File: src/rtl/cell_alu.sv
// Single-cell ALU with a one-entry valid/ready result register.
// Define CELL_ALU_SAT_EN to clamp ADD at 0 / 2^WIDTH-1 instead of wrapping.
module cell_alu #(
    parameter int WIDTH   = 8,
    parameter int DELTA_W = 4
) (
    input  logic               clk,
    input  logic               rst_n,
    input  logic               op_valid,
    output logic               op_ready,
    input  logic [1:0]         op,
    input  logic [DELTA_W-1:0] delta,
    input  logic [WIDTH-1:0]   load_data,
    output logic               res_valid,
    input  logic               res_ready,
    output logic [WIDTH-1:0]   result,
    output logic               zero,
    output logic               wrap
);

    localparam logic EMPTY = 1'b0;
    localparam logic FULL  = 1'b1;

    localparam logic [1:0] OP_ADD   = 2'b00;
    localparam logic [1:0] OP_CLEAR = 2'b01;
    localparam logic [1:0] OP_LOAD  = 2'b10;
    localparam logic [1:0] OP_NOP   = 2'b11;

    logic                    state_q;
    logic                    state_d;
    logic [WIDTH-1:0]        cell_q;
    logic [WIDTH-1:0]        cell_d;
    logic                    wrap_q;
    logic                    wrap_d;
    logic                    accept;
    logic signed [WIDTH+1:0] sum;
    logic                    under;
    logic                    over;

    assign res_valid = (state_q == FULL);
    assign op_ready  = ~res_valid | res_ready;
    assign accept    = op_valid & op_ready;

    // Two guard bits: top bit flags a negative sum, next one a carry out.
    assign sum = $signed({2'b00, cell_q})
               + $signed({{(WIDTH+2-DELTA_W){delta[DELTA_W-1]}}, delta});
    assign under = sum[WIDTH+1];
    assign over  = ~sum[WIDTH+1] & sum[WIDTH];

    always_comb begin
        state_d = state_q;
        cell_d  = cell_q;
        wrap_d  = wrap_q;
        if (accept) begin
            state_d = FULL;
            unique case (op)
                OP_ADD: begin
`ifdef CELL_ALU_SAT_EN
                    if (under)
                        cell_d = '0;
                    else if (over)
                        cell_d = '1;
                    else
                        cell_d = sum[WIDTH-1:0];
`else
                    cell_d = sum[WIDTH-1:0];
`endif
                    wrap_d = under | over;
                end
                OP_CLEAR: begin
                    cell_d = '0;
                    wrap_d = 1'b0;
                end
                OP_LOAD: begin
                    cell_d = load_data;
                    wrap_d = 1'b0;
                end
                OP_NOP: begin
                    wrap_d = 1'b0;
                end
            endcase
        end else if (res_ready) begin
            state_d = EMPTY;
        end
    end

    always_ff @(posedge clk or negedge rst_n) begin
        if (!rst_n) begin
            state_q <= EMPTY;
            cell_q  <= '0;
            wrap_q  <= 1'b0;
        end else begin
            state_q <= state_d;
            cell_q  <= cell_d;
            wrap_q  <= wrap_d;
        end
    end

    // The result register is the cell itself: it only changes on accept.
    assign result = cell_q;
    assign zero   = (cell_q == '0);
    assign wrap   = wrap_q;

endmodule

File: config.mk
export PLATFORM = asap7
export DESIGN_NAME = cell_alu
export DESIGN_NICKNAME = d
export VERILOG_FILES = /design/src/rtl/cell_alu.sv
export SDC_FILE = /design/constraint.sdc
export NUM_CORES = 1
export LEC_CHECK = 0
export BUFFER_PORTS_ARGS = -buffer_cell BUFx2_ASAP7_75t_R
export CAP_MARGIN = 0
export CELL_PAD_IN_SITES_DETAIL_PLACEMENT = 0
export CELL_PAD_IN_SITES_GLOBAL_PLACEMENT = 1
export CORE_ASPECT_RATIO = 1.1
export CORE_UTILIZATION = 40
export CORNER = BC
export DETAILED_ROUTE_END_ITERATION = 8
export PLACE_DENSITY = 0.8
export SKIP_CTS_REPAIR_TIMING = 1
export SYNTH_ARGS = -nofsm -noshare
export SYNTH_HDL_FRONTEND = slang
export SYNTH_SLANG_ARGS = --single-unit
File: constraint.sdc
# times in ps, capacitances in fF
create_clock -name clk -period 240 [get_ports clk]
set_input_delay 48 -clock clk [delete_from_list [all_inputs] [get_ports clk]]
set_output_delay 48 -clock clk [all_outputs]
set_load 10 [all_outputs]
==> results of run 1 <==
-- per-layer routing --
layer | vias up | global-route usage [%]
M1 | 474 | -
M2 | 692 | 12.4
M3 | 48 | 13.9
M4 | 19 | 2.26
M5 | 0 | 3.73
M6 | 0 | 0
M7 | - | 0
-- critical path, stage by stage (launching register included) --
cell         delay [ps]
DFFASRHQNx1          59
AND4x1               26
AND5x1               31
BUFx2                27
-- sequential cells by signal, indices dropped and copies added, names as in the netlist --
signal and flops:
res_valid 1, result 8, wrap 1
-- final cells by class --
| type | count | area [um2] |
|---|---|---|
| clock buffer | 4 | 0.394 |
| tie | 10 | 0.437 |
| sequential | 10 | 3.79 |
| inverter | 19 | 0.962 |
| fill | 223 | 17.1 |
| timing repair buffer | 29 | 2.11 |
| tap | 46 | 1.34 |
| multi-input combinational | 79 | 9.77 |
-- placed cells by master, fill, tap and decap left out --
cell type	synthesis	final
AND2x2	7	7
OA31x2	2	2
BUFx8	0	1
NOR2x1	1	1
OR2x2	4	4
NAND2x1	2	2
OA22x2	1	1
XOR2x2	2	2
AND4x2	1	1
AO22x2	1	1
MAJx2	2	2
AND5x2	1	1
OAI21x1	1	1
OA222x2	1	1
OR3x1	4	4
XNOR2x2	5	5
AO221x1	2	2
BUFx2	1	32
INVx8	1	1
AO222x2	1	1
OA21x2	5	5
AOI211x1	2	2
AND5x1	2	2
INVx1	16	16
FAx1	1	1
AO21x1	9	9
AO32x1	2	2
AND4x1	1	1
DFFASRHQNx1	10	10
OR5x1	1	1
AOI221x1	2	2
NOR3x1	1	1
AO211x2	3	3
INVx2	2	2
TIEHIx1	1	10
OA211x2	2	2
AND3x1	10	10
-- per-stage QoR --
stage	setup WS (ps)	std cells	util (%)	cell area, um2
2_1_floorplan	21.7	121	-	15.3
3_3_place_gp	34.7	193	51.3	18.4
3_5_place_dp	33.3	193	51.3	18.4
4_1_cts	18.1	197	52.4	18.8
5_1_grt	13.2	197	52.4	18.8
6_report	16.6	197	52.4	18.8
-- cell families (layout without fill, tap and decap cells) --
kind of cell,Yosys count,in the layout
buffers and inverters,22,52
AO/OA/AOI/OAI,34,34
flip-flops,10,10
AND/OR/NAND/NOR,35,35
adder cells (fa/ha/maj),3,3
other,1,10
XOR/XNOR,7,7
-- where the power goes --
group,switching [W],total [W],internal [W]
clock network,0.0000245,0.0000599,0.0000354
logic,0.000135,0.000241,0.000106
registers,0.0000329,0.000109,0.0000766
-- worst max-delay path by stage --
stage	to	slack (ps)	depth (start not counted)
2_1_floorplan	wrap	22	7
3_3_place_gp	wrap	35	7
3_5_place_dp	wrap	33	7
4_1_cts	zero	18	3
5_1_grt	zero	13	3
6_report	zero	17	3
==> out/results.tsv, run 1 <==
stage	metric	value	unit
status	status	complete, no violations	
clock_tree	cts_sinks	10	
drt	wl_m3	167	um
final_layout	antenna_cells	0	
setup_path	crit_required	192	ps
yosys	async_flop_share	100	%
drt	wl	329	um
placement	port_buffers	29	
setup_path	cp-startpoint	result[6]	
run	maxCapViolCount	0	
yosys	synthTopCellsByCount	INVx1 (16), AND3x1 (10), DFFASRHQNx1 (10), AO21x1 (9), AND2x2 (7)	
final_layout	drive_gt1_share	49.0	%
setup_path	critical_path.startpoint_type	register	
setup_path	reg2regPathDepth	7	
global_route	grt_first_pass_wirelength	535	um
placement	dp_hpwl	268	um
timing	worstMarginPinSlew	77.5	ps
yosys	synth_top_area_share	25.5	%
placement	gp_congestion	0.477	
setup_path	worstSetupPathType	register to output port	
clock_tree	cts_buffers	3	
drt	wl_per_cell	1.67	um
global_route	grt_remaining_overflow	0	
drt	m2_length	117	um
setup_path	critPathMaxFanout	8	
power	p_leak	9.63	nW
setup_path	ff2ff_setup_slack	33	ps
yosys	synth_area	14.9	um2
yosys	synthCells	112	
yosys	synthAdderAreaFrac	3.14	%
timing	rsz0062_at_grt	no	
drt	drc	0	
drt	via_count	1233	
power	ir_worst_vdd	0.0104	V
drt	drt_first_iter_violations	4	
timing	period_needed	223	ps
yosys	synth_comb_area_leader	compound AO/OA/AOI/OAI gates	
clock_tree	h-tree-depth	1	
floorplan	die_x	7.81	um
timing	setup_violations	0	
yosys	synth_compound_area_share	31.7	%
floorplan	rows	23	
global_route	grt_start_max_net_pins	11	
power	p_total	0.000410	W
drt	m4WireLength	21	um
yosys	synth_xor_area_share	7.55	%
min_path	hold_class	input port to async pin	
timing	hold_violations	0	
yosys	ys_warn_count	1	
floorplan	die_h	8.39	um
yosys	netlist-cell-type-count	38	
clock_tree	clk_latency	30	ps
global_route	grtUsageTotal	6.62	%
yosys	yosys-top-cells-area	DFFASRHQNx1 (25%), AND3x1 (5.9%), XNOR2x2 (5.4%)	
final_layout	area_growth	26.5	%
timing	fin_worst_skew	2.13	ps
drt	ant_nets	0	
yosys	ys.flop_type	DFFASRHQNx1	
timing	period_share	93.1	%
clock_tree	ctsRootBufferMaster	BUFx2	
timing	fmax	4480	MHz
floorplan	ioPinCount	30	
drt	via_per_inst	6.26	
clock_tree	cts_buffer_depth	2	
timing	hold_ws	16.7	ps
yosys	yosysTopAreaCell	DFFASRHQNx1	
floorplan	initial_core_util	41.4	%
yosys	ys_seq_area_share	25.5	%
floorplan	coreArea	35.9	um2
clock_tree	clk_pin_slew_worst_paths	17	ps
clock_tree	cts_tree	done	
floorplan	die-area	65.6	um2
yosys	ys_ff_latch	10	
drt	top_layer_used	M5	
yosys	yosys.area_share.simple	23.3	%
timing	slew_viol_final	0	
timing	slew_headroom	75.8	%
final_layout	fin_nets	171	
yosys	syn_avg_cell_area	0.133	um2
setup_path	cp-end-kind	output port	
global_route	grt_pass1_vias	1247	
yosys	synth_most_common_cell	INVx1	
setup_path	reg2reg_from	result[0]	
setup_path	worstReg2RegEnd	wrap	
drt	dr.pass1.iters	2	
setup_path	worstPathArrival	175	ps
timing	finalSetupTns	0	ps
power	pwr_density_cell	21800	nW/um2
(Power assumes the default switching activity.)
==> inputs of run 2 (changes only) <==
--- a/config.mk
+++ b/config.mk
@@ -13,7 +13,7 @@
 export CORE_UTILIZATION = 40
 export CORNER = BC
 export DETAILED_ROUTE_END_ITERATION = 8
-export PLACE_DENSITY = 0.8
+export PLACE_DENSITY = 0.85
 export SKIP_CTS_REPAIR_TIMING = 1
 export SYNTH_ARGS = -nofsm -noshare
 export SYNTH_HDL_FRONTEND = slang
==> out/results.tsv, run 2 (synthesis results as in run 1) <==
stage	metric	value	unit
status	status	complete, no violations	
power	p_total	0.000410	W
setup_path	cp.depth	3	
placement	placed_cells	193	
setup_path	cp-startpoint	result[6]	
min_path	hold_class	input port to async pin	
timing	setup_violations	0	
placement	dpl_cell_area	18.4	um2
clock_tree	h-tree-depth	1	
final_layout	area_growth	26.5	%
timing	fin_worst_skew	1.67	ps
drt	wl	332	um
timing	rsz0062_at_grt	no	
placement	gp_congestion	0.482	
clock_tree	clk_pin_slew_worst_paths	16	ps
timing	slew_viol_final	0	
floorplan	coreArea	35.9	um2
final_layout	finalInstanceArea	18.8	um2
floorplan	die_x	7.81	um
clock_tree	cts_buffer_depth	2	
drt	ant_nets	0	
drt	dr.pass1.iters	3	
floorplan	die-area	65.6	um2
final_layout	antenna_cells	0	
drt	via_count	1240	
setup_path	worstSetupPathType	register to output port	
setup_path	critical_path.startpoint_type	register	
setup_path	crit_buf_inv	1	
drt	drc	0	
global_route	m2_usage	12.6	%
setup_path	crit_family	flip-flops	
final_layout	mostFrequentLayoutCell	BUFx2	
floorplan	initial_core_util	41.4	%
final_layout	layout_common_cells	BUFx2 (32), INVx1 (16), AND3x1 (10), DFFASRHQNx1 (10), TIEHIx1 (10)	
timing	fmax	4530	MHz
setup_path	cp-end-kind	output port	
timing	worstMarginPinSlew	78.5	ps
global_route	grt_busiest_layer	M3	
final_layout	final_cells	197	
final_layout	largest_reg_flops	8	
final_layout	fin_nets	171	
setup_path	worstReg2RegEnd	wrap	
setup_path	worstPathArrival	173	ps
drt	via_per_inst	6.29	
setup_path	crit_path_top_delay_cell	DFFASRHQNx1	
global_route	grt_use_m3	14.1	%
timing	hold_violations	0	
clock_tree	ctsRootBufferMaster	BUFx2	
timing	period_needed	221	ps
setup_path	slowest_delay	59	ps
placement	dp_hpwl	271	um
placement	post-place-ws	32.2	ps
power	p_leak	9.63	nW
global_route	grt_util_m4	2.65	%
global_route	grt_remaining_overflow	0	
floorplan	rows	23	
placement	port_buffers	29	
final_layout	drive_gt1_share	49.0	%
setup_path	crit_required	192	ps
timing	slew_headroom	75.5	%
timing	finalSetupTns	0	ps
clock_tree	cts_tree	done	
drt	drt_first_iter_violations	17	
power	pwr_density_cell	21800	nW/um2
clock_tree	clk_latency	30	ps
clock_tree	cts_sinks	10	
setup_path	reg2regPathDepth	7	
clock_tree	cts_buffers	3	
global_route	grtUsageTotal	6.70	%
timing	period_share	92.0	%
setup_path	ff2ff_setup_slack	32	ps
power	ir_worst_vdd	0.00944	V
floorplan	ioPinCount	30	
drt	wl_per_cell	1.69	um
run	maxCapViolCount	0	
global_route	grt_start_max_net_pins	11	
floorplan	die_h	8.39	um
setup_path	reg2reg_from	result[0]	
global_route	grt_pass1_vias	1236	
setup_path	critPathMaxFanout	8	
timing	worst_slack	19.3	ps
setup_path	cp_cell_sequence	AND4x1 > AND5x1 > BUFx2	
global_route	grt_first_pass_wirelength	538	um
## run 2: cell counts in the layout (fill, tap and decap cells not counted)
No cell type changed its count.
## run 2: through the flow
step	hold WS, ps	util (%)
2_1_floorplan	31.1	-
3_3_place_gp	52.7	51.3
3_5_place_dp	52.7	51.3
4_1_cts	17.4	52.4
5_1_grt	16.9	52.4
6_report	16.8	52.4
## run 2: where the power goes
group          internal [W]  leakage [nW]  switching [W]
Clock             0.0000354         0.283      0.0000238
Combinational      0.000106          8.17       0.000136
Sequential        0.0000767          1.18      0.0000327
Total              0.000218          9.63       0.000192
## run 2: routing by layer
| layer | vias up | routed length (um) |
|---|---|---|
| M4 | 20 | 30 |
| M5 | 0 | 24 |
| M1 | 474 | - |
| M6 | 0 | 0 |
| M2 | 671 | 111 |
| M7 | - | 0 |
| M3 | 75 | 166 |
## run 2: worst reg2reg max path: cells and delay by family, from the launching register on
kind / cells / stage delay, ps
adder cells (fa/ha/maj): 3 / 71
AND/OR/NAND/NOR: 3 / 62
flip-flops: 1 / 52
buffers and inverters: 1 / 11
## run 2: area by class of cell
cell class | instances | area [um2]
Clock buffer | 4 | 0.394
Tie cell | 10 | 0.437
Fill cell | 202 | 17.1
Inverter | 19 | 0.962
Tap cell | 46 | 1.34
Timing Repair Buffer | 29 | 2.11
Sequential cell | 10 | 3.79
Multi-Input combinational cell | 79 | 9.77
## run 2: worst max-delay path by stage
stage	endpoint	slack, ps
finish	zero	19
global route	zero	14
CTS	zero	20
detailed placement	wrap	32
global placement	wrap	35
floorplan	wrap	22
==> inputs of run 3 (changes only) <==
--- a/config.mk
+++ b/config.mk
@@ -9,7 +9,6 @@
 export CAP_MARGIN = 0
 export CELL_PAD_IN_SITES_DETAIL_PLACEMENT = 0
 export CELL_PAD_IN_SITES_GLOBAL_PLACEMENT = 1
-export CORE_ASPECT_RATIO = 1.1
 export CORE_UTILIZATION = 40
 export CORNER = BC
 export DETAILED_ROUTE_END_ITERATION = 8
==> out/results.tsv, run 3 (synthesis results as in run 1) <==
stage	metric	value	unit
status	status	complete, no violations	
final_layout	antenna_cells	0	
setup_path	critPathMaxFanout	8	
timing	finalSetupTns	0	ps
clock_tree	cts_sinks	10	
final_layout	fin_nets	171	
placement	dp_hpwl	264	um
power	p_leak	9.63	nW
floorplan	initial_core_util	41.4	%
drt	top_layer_used	M5	
setup_path	critical_path.startpoint_type	register	
timing	hold_violations	0	
drt	via_per_inst	6.35	
timing	period_share	92.5	%
clock_tree	clk_pin_slew_worst_paths	16	ps
power	clock_power_share	14.5	%
power	switching_share	46.9	%
setup_path	crit_required	192	ps
global_route	grtUsageTotal	6.38	%
floorplan	rows	22	
min_path	hold_class	input port to async pin	
setup_path	slowest_delay	59	ps
drt	wl	325	um
setup_path	cp_cell_sequence	AND4x1 > AND5x1 > BUFx2	
timing	worst_slack	18.0	ps
timing	fin_worst_skew	1.71	ps
drt	via_count	1239	
placement	gp_congestion	0.484	
clock_tree	clk_latency	30	ps
setup_path	worstSetupPathType	register to output port	
floorplan	die_x	8.10	um
drt	drt_first_iter_violations	17	
global_route	grt_start_max_net_pins	11	
placement	port_buffers	29	
power	p_int	0.000218	W
final_layout	finalInstanceArea	18.7	um2
timing	hold_ws	16.9	ps
final_layout	final_cells	195	
clock_tree	cts_tree	done	
drt	wl_per_cell	1.67	um
final_layout	drive_gt1_share	49.0	%
timing	fmax	4500	MHz
power	ir_worst_vdd	0.00387	V
global_route	grt_remaining_overflow	0	
placement	post-place-ws	33.2	ps
timing	setup_violations	0	
power	pwr_density_cell	21900	nW/um2
final_layout	mostFrequentLayoutCell	BUFx2	
timing	worstMarginPinSlew	78.0	ps
power	pwr-share-comb	58.8	%
final_layout	largest_reg_flops	8	
floorplan	ioPinCount	30	
floorplan	coreArea	35.9	um2
placement	placed_cells	191	
timing	slew_viol_final	0	
global_route	grt_pass1_vias	1221	
floorplan	die-area	65.6	um2
drt	dr.pass1.iters	3	
setup_path	worstPathArrival	174	ps
timing	period_needed	222	ps
drt	wl_m3	166	um
clock_tree	cts_buffers	3	
timing	rsz0062_at_grt	no	
clock_tree	ctsRootBufferMaster	BUFx2	
drt	ant_nets	0	
setup_path	crit_path_top_delay_cell	DFFASRHQNx1	
setup_path	cp-end-kind	output port	
drt	m4WireLength	32	um
clock_tree	cts_buffer_depth	2	
drt	m2_length	110	um
global_route	grt_first_pass_wirelength	529	um
run	maxCapViolCount	0	
power	power_switching	0.000192	W
placement	dpl_cell_area	18.4	um2
clock_tree	h-tree-depth	1	
final_layout	layout_common_cells	BUFx2 (32), INVx1 (16), AND3x1 (10), DFFASRHQNx1 (10), TIEHIx1 (10)	
drt	drc	0	
power	pwr-share-seq	26.7	%
final_layout	area_growth	26.1	%
floorplan	die_h	8.10	um
timing	slew_headroom	75.6	%
==> run 3: per-layer routing <==
metal	GRT usage, %	vias to the layer above
M1	-	474
M2	12.0	666
M3	13.8	80
M4	2.62	19
M5	2.69	0
M6	0	0
M7	0	-
==> run 3: power groups by stage <==
stage | clock (W) | combinational [W] | sequential, W
floorplan | 0 | 0.000218 | 0.0000960
global placement | 0 | 0.000240 | 0.000110
detailed placement | 0 | 0.000241 | 0.000110
CTS | 0.0000597 | 0.000242 | 0.000109
global route | 0.0000622 | 0.000248 | 0.000111
finish | 0.0000594 | 0.000241 | 0.000110
==> run 3: worst max-delay path, delay by kind of cell (launching register included) <==
family | cells | cell delay [ps]
buf+inv | 1 | 27
flops | 1 | 59
simple gates | 2 | 55
==> run 3: area by class of cell <==
| cell class | instances | area, um2 |
|---|---|---|
| tie | 10 | 0.437 |
| multi-input combinational | 79 | 9.77 |
| timing repair buffer | 29 | 2.11 |
| sequential | 10 | 3.79 |
| tap | 44 | 1.28 |
| clock buffer | 4 | 0.394 |
| fill | 208 | 17.2 |
| inverter | 19 | 0.962 |
==> run 3: worst paths after layout <==
check / start / end / slack (ps) / depth (start not counted)
worst max-delay path: result[6] / zero / 18 / 3
max in group asynchronous: rst_n / res_valid / 213 / 1
worst min-delay path: rst_n / result[4] / 17 / 1
worst min register to register: result[0] / result[0] / 59 / 2
worst max register to register: result[0] / wrap / 32 / 7
min in group clk: op_valid / res_valid / 32 / 3
==> run 3: metrics by stage <==
| step | power [W] | utilization, % |
|---|---|---|
| finish | 0.000410 | 52.2 |
| detailed placement | 0.000352 | 51.1 |
| global route | 0.000421 | 52.2 |
| global placement | 0.000350 | 51.1 |
| floorplan | 0.000314 | - |
| CTS | 0.000410 | 52.2 |
